`config.mk`:
```
export PLATFORM = ihp-sg13g2
export DESIGN_NAME = cook_countdown_timer
export DESIGN_NICKNAME = d
export VERILOG_FILES = /design/src/rtl/cook_countdown_timer.sv
export SDC_FILE = /design/constraint.sdc
export NUM_CORES = 1
export LEC_CHECK = 0
export BUFFER_PORTS_ARGS = -buffer_cell sg13g2_buf_2
export CELL_PAD_IN_SITES_DETAIL_PLACEMENT = 1
export CELL_PAD_IN_SITES_GLOBAL_PLACEMENT = 2
export CORE_MARGIN = 22
export CORE_UTILIZATION = 41
export DETAILED_ROUTE_END_ITERATION = 10
export PLACE_DENSITY_LB_ADDON = 0.1
export SYNTH_ARGS = -nofsm -noshare
export SYNTH_HDL_FRONTEND = slang
export SYNTH_SLANG_ARGS = --single-unit
export TNS_END_PERCENT = 10
```
`constraint.sdc`:
```
create_clock -name clk -period 4.5 [get_ports clk]
set_input_delay 0.45 -clock clk [delete_from_list [all_inputs] [get_ports clk]]
set_output_delay 0.45 -clock clk [all_outputs]
set_load 0.05 [all_outputs]
```
`src/rtl/cook_countdown_timer.sv`:
```
// Microwave cook-time entry and MM:SS countdown: keypad/preset entry, one BCD step per second
// while cooking, +30 s quick-add, pause/door interlock and a one-cycle completion pulse.
module cook_countdown_timer #(
  parameter int TICKS_PER_SEC = 50000000
) (
  input  logic        clk,
  input  logic        reset,
  input  logic [3:0]  set_time_digit,
  input  logic        digit_strobe,
  input  logic        preset_valid,
  input  logic [15:0] preset_time,
  input  logic        start,
  input  logic        stop,
  input  logic        door_open,
  output logic [3:0]  first_second_out,
  output logic [3:0]  second_second_out,
  output logic [3:0]  first_minute_out,
  output logic [3:0]  second_minute_out,
  output logic        cooking,
  output logic        paused,
  output logic        done_pulse
);

  typedef enum logic [1:0] {S_IDLE, S_COOK, S_PAUSE, S_DONE} state_t;

  localparam int CW = (TICKS_PER_SEC > 1) ? $clog2(TICKS_PER_SEC) : 1;
  localparam logic [CW-1:0] TICK_LAST = CW'(TICKS_PER_SEC - 1);

  state_t        state_q, state_d;
  logic [15:0]   time_q, time_d;
  logic [CW-1:0] tick_q, tick_d;
  logic          digit_hist_q, preset_hist_q, start_hist_q, stop_hist_q;
  logic          cooking_q, cooking_d;
  logic          paused_q, paused_d;
  logic          done_q, done_d;

  logic          digit_rise, preset_rise, start_rise, stop_rise;
  logic          digit_ok, preset_ok, tick_last;
  logic [15:0]   dec_time;

  // Time is held as {tens-min, units-min, tens-sec, units-sec}; seconds may exceed 59 when keyed in.
  function automatic logic [15:0] bcd_dec(input logic [15:0] t);
    logic [15:0] r;
    r = t;
    if (t[3:0] != 4'd0) begin
      r[3:0] = t[3:0] - 4'd1;
    end else if (t[7:4] != 4'd0) begin
      r[7:4] = t[7:4] - 4'd1;
      r[3:0] = 4'd9;
    end else if (t[15:8] != 8'd0) begin
      r[7:0] = 8'h59;
      if (t[11:8] != 4'd0) begin
        r[11:8] = t[11:8] - 4'd1;
      end else begin
        r[11:8]  = 4'd9;
        r[15:12] = t[15:12] - 4'd1;
      end
    end
    return r;
  endfunction

  function automatic logic [15:0] bcd_add30(input logic [15:0] t);
    logic [15:0] r;
    logic [3:0]  st;
    r  = t;
    st = t[7:4] + 4'd3;
    if (st >= 4'd6) begin
      if (t[15:8] == 8'h99) begin
        r = 16'h9959;
      end else begin
        r[7:4] = st - 4'd6;
        if (t[11:8] >= 4'd9) begin
          r[11:8]  = 4'd0;
          r[15:12] = t[15:12] + 4'd1;
        end else begin
          r[11:8] = t[11:8] + 4'd1;
        end
      end
    end else begin
      r[7:4] = st;
    end
    return r;
  endfunction

  assign digit_rise  = digit_strobe & ~digit_hist_q;
  assign preset_rise = preset_valid & ~preset_hist_q;
  assign start_rise  = start & ~start_hist_q;
  assign stop_rise   = stop & ~stop_hist_q;
  assign digit_ok    = (set_time_digit <= 4'd9);
  assign preset_ok   = (preset_time[15:12] <= 4'd9) && (preset_time[11:8] <= 4'd9) &&
                       (preset_time[7:4] <= 4'd9) && (preset_time[3:0] <= 4'd9);
  assign tick_last   = (tick_q == TICK_LAST);
  assign dec_time    = bcd_dec(time_q);

  always_comb begin
    state_d = state_q;
    time_d  = time_q;
    tick_d  = tick_q;
    done_d  = 1'b0;
    case (state_q)
      S_IDLE: begin
        if (stop_rise) begin
          time_d = 16'h0000;
        end else if (start_rise) begin
          if (!door_open && time_q != 16'h0000) begin
            state_d = S_COOK;
            tick_d  = '0;
          end
        end else if (preset_rise) begin
          if (preset_ok) time_d = preset_time;
        end else if (digit_rise && digit_ok) begin
          time_d = {time_q[11:0], set_time_digit};
        end
      end
      S_COOK: begin
        if (door_open || stop_rise) begin
          state_d = S_PAUSE;
        end else begin
          tick_d = tick_last ? '0 : tick_q + 1'b1;
          if (start_rise) begin
            time_d = bcd_add30(tick_last ? dec_time : time_q);
          end else if (tick_last) begin
            time_d = dec_time;
            if (dec_time == 16'h0000) begin
              state_d = S_DONE;
              done_d  = 1'b1;
            end
          end
        end
      end
      S_PAUSE: begin
        if (stop_rise) begin
          state_d = S_IDLE;
          time_d  = 16'h0000;
        end else if (start_rise && !door_open) begin
          state_d = S_COOK;
        end
      end
      S_DONE: begin
        time_d = 16'h0000;
        if (door_open || stop_rise) begin
          state_d = S_IDLE;
        end else if (digit_rise && digit_ok) begin
          state_d = S_IDLE;
          time_d  = {12'h000, set_time_digit};
        end
      end
      default: state_d = S_IDLE;
    endcase
    cooking_d = (state_d == S_COOK);
    paused_d  = (state_d == S_PAUSE);
  end

  always_ff @(posedge clk) begin
    if (reset) begin
      state_q       <= S_IDLE;
      time_q        <= 16'h0000;
      tick_q        <= '0;
      digit_hist_q  <= 1'b0;
      preset_hist_q <= 1'b0;
      start_hist_q  <= 1'b0;
      stop_hist_q   <= 1'b0;
      cooking_q     <= 1'b0;
      paused_q      <= 1'b0;
      done_q        <= 1'b0;
    end else begin
      state_q       <= state_d;
      time_q        <= time_d;
      tick_q        <= tick_d;
      digit_hist_q  <= digit_strobe;
      preset_hist_q <= preset_valid;
      start_hist_q  <= start;
      stop_hist_q   <= stop;
      cooking_q     <= cooking_d;
      paused_q      <= paused_d;
      done_q        <= done_d;
    end
  end

  assign first_second_out  = time_q[3:0];
  assign second_second_out = time_q[7:4];
  assign first_minute_out  = time_q[11:8];
  assign second_minute_out = time_q[15:12];
  assign cooking           = cooking_q;
  assign paused            = paused_q;
  assign done_pulse        = done_q;

endmodule

```
==> results of run 1 <==
metrics by stage:
stage	cell area (um^2)	setup slack [ns]
after floorplan	7481	2.269
after global placement	7711	1.897
after detailed placement	7711	1.848
after CTS	7869	1.829
after global routing	7869	1.622
final	7869	1.812
layout make-up:
| class | count | area share [%] |
|---|---|---|
| tie | 51 | 4.704 |
| clock inverter | 5 | 0.3459 |
| timing repair buffer | 73 | 7.770 |
| clock buffer | 9 | 1.660 |
| inverter | 29 | 2.006 |
| multi-input combinational | 388 | 51.76 |
| sequential | 51 | 31.75 |
how the worst max path moves through the flow:
stage,start,endpoint,slack [ns],cells after the start
3_5_place_dp,time_q[1],time_q[10],1.85,10
6_report,time_q[1],time_q[10],1.81,10
4_1_cts,time_q[1],time_q[10],1.83,10
2_1_floorplan,time_q[2],time_q[10],2.27,12
5_1_grt,time_q[1],time_q[10],1.62,10
3_3_place_gp,time_q[1],time_q[10],1.90,10
registers in the layout, indices dropped and copies added, names as in the netlist:
name           count
cooking            1
done_pulse         1
stop_hist_q        1
state_q            2
paused             1
tick_q            26
start_hist_q       1
time_q            16
preset_hist_q      1
digit_hist_q       1
layout by cell type, fill, tap and decap left out:
| cell type | netlist | routed |
|---|---|---|
| dfrbpq_1 | 51 | 51 |
| or4_1 | 6 | 6 |
| nand3b_1 | 2 | 2 |
| or2_1 | 3 | 3 |
| buf_2 | 4 | 45 |
| nor4_2 | 6 | 6 |
| a21o_1 | 3 | 3 |
| nor2_1 | 60 | 60 |
| buf_4 | 3 | 9 |
| a21oi_1 | 32 | 32 |
| buf_1 | 35 | 28 |
| or3_2 | 2 | 2 |
| and4_1 | 12 | 12 |
| and3_1 | 6 | 6 |
| mux2_1 | 10 | 10 |
| a22oi_1 | 7 | 7 |
| nor3_2 | 1 | 1 |
| nand2_2 | 1 | 1 |
| nor2b_1 | 12 | 12 |
| a221oi_1 | 31 | 31 |
| tiehi | 1 | 51 |
| inv_1 | 29 | 34 |
| nand2b_1 | 10 | 10 |
| nor4_1 | 14 | 14 |
| xor2_1 | 10 | 10 |
| mux2_2 | 1 | 1 |
| and2_1 | 10 | 10 |
| nand3_1 | 23 | 23 |
| o21ai_1 | 36 | 36 |
| nand4_1 | 21 | 21 |
| nor3_1 | 20 | 20 |
| or3_1 | 4 | 4 |
| nand2_1 | 32 | 32 |
| xnor2_1 | 13 | 13 |
routing by layer:
layer | up-vias | GRT usage (%)
Metal2 | 1850 | 21.26
Metal5 | - | 0
Metal3 | 104 | 12.64
Metal1 | 2028 | -
Metal4 | 0 | 0
cells by family (layout without fill, tap and decap cells):
family / count (synthesis) / count (layout)
buffers and inverters: 73 / 116
AOI/OAI and AO/OA: 109 / 109
other: 1 / 51
DFF: 51 / 51
xor gates and xnor gates: 23 / 23
and+or+nand+nor: 245 / 245
muxes: 11 / 11
tightest hold or removal path: cells and delay by family, from the launching register on:
kind	cells	cell delay, ns
and+or+nand+nor	1	0.04
DFF	1	0.20
AOI/OAI and AO/OA	1	0.05
power by group:
part | internal [mW] | switching (mW)
clock network | 0.0773 | 0.108
logic | 0.0881 | 0.194
registers | 0.639 | 0.0198
==> flow_metrics.py, run 1 <==
metrics = {
    "place": {
        "numPortBuffers": 45,
        "place.gp.congestion": 0.5337,
        "numPlacedInstances": 592,
        "place_hpwl_um": 14850,
    },
    "job": {
        "cap_violations": 0,
    },
    "cells_and_area": {
        "fin_cells": 606,
        "n_antenna_cell": 0,
        "syn_to_final_growth_pct": 10.55,
        "register_area_um2": 2498,
        "fill_cells": 1250,
        "layout-drive-gt1-share_pct": 10.73,
        "post-route-util_pct": 46.55,
        "final_nets": 630,
        "multiInputGateArea_um2": 4073,
    },
    "global_route": {
        "grt_util_all_layers_pct": 8.223,
        "grt_pass1_wl_um": 28600,
        "overflow": 0,
        "grt_antenna_before_repair": 0,
        "grt_pass1_vias": 4179,
        "grt_max_degree": 9,
    },
    "detailed_routing": {
        "firstDrtPassIters": 4,
        "post_drt_wl_per_cell_um": 30.13,
        "vias": 3982,
        "drt_wl_total_um": 18260,
        "metal4_length_um": 766,
        "ant_nets": 0,
        "drc": 0,
        "highest-signal-layer": "Metal4",
        "wl_metal2_um": 9292,
        "dr_wl_metal3_um": 8199,
        "via_per_inst": 6.571,
        "drt-initial-drc-count": 184,
    },
    "cts": {
        "cts_resized": 0,
        "clk_pin_slew_worst_paths_ns": 0.05,
        "cts_root_buf": "buf_4",
        "cts_made_buffers": 9,
        "post-cts-setup-buffers": 0,
        "clk_latency_ns": 0.24,
        "clk_path_buf_depth": 2,
        "cts_tree": "built",
        "clock_sinks": 51,
        "htreeDepth": 3,
        "cts-hold-fix-buffers": 0,
    },
    "floorplanning": {
        "num_io_pins": 46,
        "tap_cells": 0,
        "die_w_um": 175.8,
        "die_area_um2": 30890,
        "die_y_um": 175.8,
        "rows": 34,
        "core_um2": 16900,
        "start_util_pct": 42.11,
    },
    "logic_synthesis": {
        "synth_xor_area_share_pct": 4.690,
        "synthCells": 513,
        "muxShareOfSynthArea_pct": 2.830,
        "yosysSeqAreaShare_pct": 35.10,
        "ys.flop_type": "dfrbpq_1",
        "syn_area_per_cell_um2": 13.88,
        "ys_top_cells_by_area": "dfrbpq_1, a221oi_1, nor2_1",
        "synth_comb_area_leader": "simple AND/OR/NAND/NOR gates",
        "yosys.cell_types.count": 35,
        "synth-compound-area-share_pct": 16.59,
        "synthSimpleGateAreaFrac_pct": 33.11,
        "synthesis.area_um2": 7118,
        "yosysMostFrequentCell": "nor2_1",
        "synth_top_area_share_pct": 35.10,
        "yosys_warnings": 1,
        "synth-seq-cells": 51,
        "synthTopCellsByCount": "nor2_1, dfrbpq_1, o21ai_1",
        "synth_top_cell_by_area": "dfrbpq_1",
    },
    "critical_path": {
        "start_kind": "flip-flop",
        "end_kind": "flip-flop",
        "r2r-end": "time_q[10]",
        "critPathMaxFanout": 8,
        "crit_top_cell": "a221oi_1",
        "cp_top_family": "simple AND/OR/NAND/NOR gates",
        "arrival_ns": 2.78,
        "crit_chain": "nor4_1 > buf_1 > nand4_1 > or3_1 > a221oi_1 > nor3_1 > nor4_2 > mux2_2 > or4_1 > a221oi_1",
        "crit_slowest_cell": "a221oi_1",
        "crit_type": "flip-flop to flip-flop",
        "critical_path_buf_inv_count": 1,
        "r2r_slack_ns": 1.81,
        "r2r_start": "time_q[1]",
        "critPathRequiredTime_ns": 4.60,
        "slowest_delay_ns": 0.31,
        "r2r_cells": 10,
    },
    "worst_hold_path": {
        "holdCritPathClass": "flip-flop to flip-flop",
        "worstHoldPathCells": 2,
        "whs_endpoint": "tick_q[16]",
        "hold_path.startpoint": "tick_q[16]",
    },
    "sta": {
        "rsz0062_at_grt": "false",
        "drv_fanout": 0,
        "fin_setup_tns_ns": 0,
        "drv_slew": 0,
        "hold-worst-slack_ns": 0.3181,
        "fin_crit_ns": 2.688,
        "slew_headroom_pct": 75.91,
        "hold_viol": 0,
        "tightest_slew_ns": 0.6040,
        "fmax_mhz": 372.0,
        "fin_crit_sh_pct": 59.74,
        "skew_ns": 0.007586,
        "setup_viol": 0,
    },
    "power": {
        "powerDensity_nw_per_um2": 143.1,
        "vdd_drop_max_mv": 1.529,
        "power_mw": 1.126,
        "p_leak_nw": 530.3,
    },
    "outcome": {
        "outcome": "finished, final reports clean",
    },
}
Note: power is estimated with default switching activity, not from simulation.
==> inputs of run 2 (changes only) <==
Settings changed: ABC_AREA from default to 1, CORE_UTILIZATION 41 to 33.
Clock period 4.5 ns to 2.3 ns, I/O delays scaled along.
==> flow_metrics.py, run 2 <==
metrics = {
    "outcome": {
        "outcome": "finished, final reports clean",
    },
    "global_route": {
        "overflow": 0,
        "grt_max_degree": 9,
        "grt_antenna_before_repair": 0,
        "grt_pass1_wl_um": 28840,
        "grt_pass1_vias": 4228,
        "grt_util_all_layers_pct": 7.107,
    },
    "sta": {
        "drv_fanout": 0,
        "drv_slew": 0,
        "tightest_slew_ns": 0.4077,
        "fmax_mhz": 467.5,
        "hold_viol": 0,
        "fin_crit_sh_pct": 93.00,
        "skew_ns": 0.003213,
        "fin_crit_ns": 2.139,
        "slew_headroom_pct": 83.74,
        "fin_setup_tns_ns": 0,
        "rsz0062_at_grt": "true",
        "setup_viol": 0,
        "final.setup.worst_slack_ns": 0.1610,
    },
    "floorplanning": {
        "rows": 38,
        "die_w_um": 188.6,
        "die_y_um": 188.6,
        "tap_cells": 0,
        "die_area_um2": 35570,
        "start_util_pct": 33.25,
        "num_io_pins": 46,
        "core_um2": 20750,
    },
    "cts": {
        "clk_path_buf_depth": 2,
        "htreeDepth": 3,
        "cts-hold-fix-buffers": 0,
        "clock_sinks": 51,
        "clk_pin_slew_worst_paths_ns": 0.03,
        "clk_latency_ns": 0.18,
        "cts_tree": "built",
        "cts_made_buffers": 9,
        "cts_root_buf": "buf_8",
    },
    "logic_synthesis": {
        "synthCells": 561,
        "synth_top_area_share_pct": 36.21,
        "synth_top_cell_by_area": "dfrbpq_1",
        "yosysMostFrequentCell": "nand2_1",
        "synth-seq-cells": 51,
        "syn_area_per_cell_um2": 12.30,
        "ys_top_cells_by_area": "dfrbpq_1, nand2_1, nor2_1",
        "ys.flop_type": "dfrbpq_1",
        "synthTopCellsByCount": "nand2_1, inv_1, nor2_1",
        "synthesis.area_um2": 6900,
        "yosys_warnings": 1,
        "yosysSeqAreaShare_pct": 36.21,
        "yosys.cell_types.count": 33,
    },
    "detailed_routing": {
        "drt_wl_total_um": 18540,
        "post_drt_wl_per_cell_um": 26.91,
        "drc": 0,
        "firstDrtPassIters": 4,
        "vias": 4003,
        "drt-initial-drc-count": 181,
        "wl_metal2_um": 10480,
        "via_per_inst": 5.810,
        "dr_wl_metal3_um": 7458,
        "metal4_length_um": 600,
        "ant_nets": 0,
    },
    "cells_and_area": {
        "layout_commonest_cell": "nand2_1",
        "largest_reg_flops": 26,
        "post-route-util_pct": 38.53,
        "n_antenna_cell": 0,
        "reg.largest.list": "tick_q (26), time_q (16), state_q (2)",
        "syn_to_final_growth_pct": 15.88,
        "layout-drive-gt1-share_pct": 14.95,
        "final_nets": 713,
        "fin_cells": 689,
        "final_cell_mix": "nand2_1, inv_1, nor2_1",
        "largest-register": "tick_q",
    },
    "place": {
        "numPortBuffers": 45,
        "place_hpwl_um": 15370,
        "place.gp.congestion": 0.4877,
        "numPlacedInstances": 669,
        "place_ws_ns": 0.09638,
    },
    "critical_path": {
        "critPathMaxFanout": 6,
        "start_kind": "flip-flop",
        "crit_type": "flip-flop to flip-flop",
        "critPathRequiredTime_ns": 2.35,
        "arrival_ns": 2.19,
        "end_kind": "flip-flop",
    },
    "power": {
        "vdd_drop_max_mv": 10.25,
        "powerDensity_nw_per_um2": 308.1,
        "p_leak_nw": 760.5,
        "power_mw": 2.463,
    },
    "job": {
        "cap_violations": 0,
    },
    "worst_hold_path": {
        "holdCritPathClass": "input pin to flip-flop",
    },
}
[run 2: changes by cell type after synthesis, sizes merged, moves of 12 or more]
cell and delta:
nor2 +25, nand4 -16, nand2 +72, and4 -12, inv +54, o21ai +14
nor4 -15, buf -23
[run 2: repair_timing]
action | CTS | global route
setup buffers | 0 | 6
resized for setup | 0 | 5
setup endpoints to repair | 0 | 14
[run 2: final timing paths]
path | start | end | slack, ns | depth (start not counted)
max | tick_q[23] | time_q[12] | 0.16 | 15
min | stop | stop_hist_q | 0.21 | 3
max reg2reg | tick_q[23] | time_q[12] | 0.16 | 15
min reg2reg | tick_q[22] | tick_q[22] | 0.30 | 2
[run 2: cells by family (layout without fill, tap and decap cells)]
logic type	count (synthesis)	in the layout	share of synthesized area [%]
and+or+nand+nor	279	279	34.42
AOI/OAI and AO/OA	122	122	18.46
buffers and inverters	104	182	9.966
DFF	51	51	36.21
xor gates and xnor gates	4	4	0.8415
other	1	51	0.1052
[run 2: stage by stage]
stage	cell area, um^2	hold WS [ns]
final	7996	0.2115
after global placement	7700	0.2849
after detailed placement	7700	0.2928
after CTS	7940	0.1972
after global routing	7996	0.1957
after floorplan	7263	0.2738
[run 2: area by class of cell]
| class | count | area (um^2) |
|---|---|---|
| fill | 1586 | 12760 |
| multi-input combinational | 405 | 3714 |
| sequential | 51 | 2500 |
| timing repair buffer | 85 | 704.0 |
| inverter | 83 | 468.1 |
| tie | 51 | 370.1 |
| clock buffer | 9 | 212.3 |
| clock inverter | 5 | 27.22 |
[run 2: critical path, cell delays in order, from the launching register on]
cell	delay (ns)
dfrbpq_1	0.22
nand2_1	0.08
nor2_1	0.12
nand3_1	0.13
nor2_2	0.17
buf_1	0.14
buf_1	0.13
a21oi_1	0.09
nand2_1	0.07
nand3_1	0.15
nand2_2	0.09
nand3_1	0.15
buf_2	0.14
xor2_1	0.10
o21ai_1	0.14
a21oi_1	0.09
[run 2: routing by layer]
metal   track usage [%]  vias up  share of wire, %
Metal1                -     2103                 -
Metal5                0        -                 0
Metal3            10.39       71                40
Metal4           0.1382        0               3.2
Metal2            18.92     1829                57
[run 2: power by group]
part           switching (mW)  internal [mW]
Clock                   0.251          0.295
Combinational           0.431          0.190
Sequential             0.0379           1.26
Total                   0.720           1.74
==> inputs of run 3 (changes only) <==
==> constraint.sdc (replaced) <==
create_clock -name clk -period 2.3 [get_ports clk]
set_input_delay 0.115 -clock clk [delete_from_list [all_inputs] [get_ports clk]]
set_output_delay 0.115 -clock clk [all_outputs]
set_load 0.05 [all_outputs]
==> flow_metrics.py, run 3 (same netlist as run 2, synthesis figures left out) <==
metrics = {
    "cells_and_area": {
        "largest-register": "tick_q",
        "layout_commonest_cell": "nand2_1",
        "layout-drive-gt1-share_pct": 17.74,
        "final_cell_mix": "nand2_1, inv_1, nor2_1",
        "n_antenna_cell": 0,
        "syn_to_final_growth_pct": 18.06,
        "reg.largest.list": "tick_q (26), time_q (16), state_q (2)",
        "final_nets": 723,
        "largest_reg_flops": 26,
    },
    "floorplanning": {
        "die_y_um": 188.6,
        "tap_cells": 0,
        "die_w_um": 188.6,
        "num_io_pins": 46,
        "core_um2": 20750,
        "start_util_pct": 33.25,
        "die_area_um2": 35570,
        "rows": 38,
    },
    "global_route": {
        "grt_max_degree": 9,
        "grt_antenna_before_repair": 0,
        "grt_pass1_vias": 4183,
        "overflow": 0,
        "grt_util_all_layers_pct": 7.087,
        "grt_pass1_wl_um": 28470,
    },
    "sta": {
        "final.setup.worst_slack_ns": 0.1986,
        "tightest_slew_ns": 0.3689,
        "fmax_mhz": 475.9,
        "skew_ns": 0.008582,
        "fin_crit_sh_pct": 91.37,
        "fin_setup_tns_ns": 0,
        "drv_slew": 0,
        "setup_viol": 0,
        "slew_headroom_pct": 85.29,
        "hold-worst-slack_ns": 0.09208,
        "fin_crit_ns": 2.101,
        "drv_fanout": 0,
        "hold_viol": 0,
    },
    "place": {
        "place_ws_ns": -0.03030,
        "numPortBuffers": 45,
        "place_hpwl_um": 15350,
        "place.gp.congestion": 0.4851,
    },
    "detailed_routing": {
        "via_per_inst": 5.845,
        "drt-initial-drc-count": 225,
        "ant_nets": 0,
        "post_drt_wl_per_cell_um": 26.63,
        "drc": 0,
        "vias": 4086,
        "drt_wl_total_um": 18620,
        "firstDrtPassIters": 4,
    },
    "critical_path": {
        "critPathRequiredTime_ns": 2.36,
        "end_kind": "flip-flop",
        "cp_top_family": "simple AND/OR/NAND/NOR gates",
        "slowest_delay_ns": 0.21,
        "start_kind": "flip-flop",
        "crit_chain": "nand2_2 > nor2_2 > nand2_1 > nor2_1 > nand3_1 > buf_4 > inv_4 > nand2_1 > nand2_2 > nand2_2 > nand2_1 > nand3_1 > nand2_2 > nand3_1 > buf_2 > buf_1 > xor2_1 > o21ai_1 > a21oi_1",
        "crit_top_cell": "nand2_2",
        "crit_type": "flip-flop to flip-flop",
        "arrival_ns": 2.16,
        "critical_path_buf_inv_count": 4,
        "critPathMaxFanout": 6,
        "crit_slowest_cell": "dfrbpq_1",
    },
    "cts": {
        "cts_root_buf": "buf_8",
        "cts_tree": "built",
        "clk_latency_ns": 0.19,
        "cts_made_buffers": 9,
        "clock_sinks": 51,
        "clk_path_buf_depth": 2,
        "htreeDepth": 3,
        "cts-hold-fix-buffers": 0,
        "clk_pin_slew_worst_paths_ns": 0.03,
    },
    "outcome": {
        "outcome": "finished, final reports clean",
    },
    "power": {
        "powerDensity_nw_per_um2": 304.9,
        "vdd_drop_max_mv": 4.601,
        "p_leak_nw": 746.6,
    },
    "worst_hold_path": {
        "holdCritPathClass": "input pin to flip-flop",
    },
    "job": {
        "cap_violations": 0,
    },
}
-- run 3: cell types whose count changed in the layout (fill, tap and decap cells not counted), moves of 2 or more --
cell,previous run,this run
dfrbpq_2,1,3
buf_4,0,2
buf_1,37,44
nor2_1,71,67
dfrbpq_1,50,48
nand2_2,18,22
nor2_2,14,18
nand2_1,87,83
inv_2,3,8
nor3_1,20,18
inv_1,83,78
nor3_2,2,4
-- run 3: per-layer routing --
layer | GRT usage, % | vias to the layer above | wire, um | part of all wire (%)
Metal5 | 0 | - | 0 | 0
Metal4 | 0.1508 | 0 | 511 | 2.7
Metal3 | 10.42 | 61 | 7413 | 40
Metal2 | 18.78 | 1899 | 10690 | 57
Metal1 | - | 2126 | - | -
-- run 3: what timing repair did --
action | CTS | global route
resized for setup | 0 | 26
cloned | 0 | 0
setup buffers | 1 | 18
pin swaps | 1 | 16
setup endpoints to repair | 1 | 14
-- run 3: layout make-up --
class,count,area [um^2]
inverters,83,477.2
fillers,1602,12610
multi-input cells,405,3763
flip-flops and latches,51,2504
clock inverters,5,27.22
repair buffers,95,792.9
tie cells,51,370.1
clock buffers,9,212.3
-- run 3: where the power goes --
| part | switching, mW | internal [mW] | total, mW |
|---|---|---|---|
| Combinational | 0.440 | 0.203 | 0.644 |
| Clock | 0.245 | 0.295 | 0.541 |
| Sequential | 0.0408 | 1.26 | 1.30 |
-- run 3: metrics by stage --
stage | area, um^2 | instances | power (mW) | util (%)
floorplan | 7263 | 611 | 1.733 | -
global placement | 7682 | 666 | 1.915 | 37.02
detailed placement | 7682 | 666 | 1.918 | 37.02
CTS | 7929 | 681 | 2.472 | 38.21
global route | 8147 | 699 | 2.617 | 39.26
finish | 8147 | 699 | 2.484 | 39.26
-- run 3: path summary, 6_finish.rpt --
path,start,slack [ns],to,depth (start not counted)
max,tick_q[21],0.20,time_q[12],19
min,stop,0.09,stop_hist_q,3
max reg2reg,tick_q[21],0.20,time_q[12],19
min reg2reg,tick_q[22],0.30,tick_q[22],2
-- run 3: worst reg2reg max path, stage delays in order (launching register included) --
cell	delay [ns]
dfrbpq_1	0.21
nand2_2	0.11
nor2_2	0.10
nand2_1	0.07
nor2_1	0.06
nand3_1	0.08
buf_4	0.12
inv_4	0.06
nand2_1	0.07
nand2_2	0.05
nand2_2	0.08
nand2_1	0.06
nand3_1	0.12
nand2_2	0.07
nand3_1	0.15
buf_2	0.13
buf_1	0.10
xor2_1	0.11
o21ai_1	0.14
a21oi_1	0.09
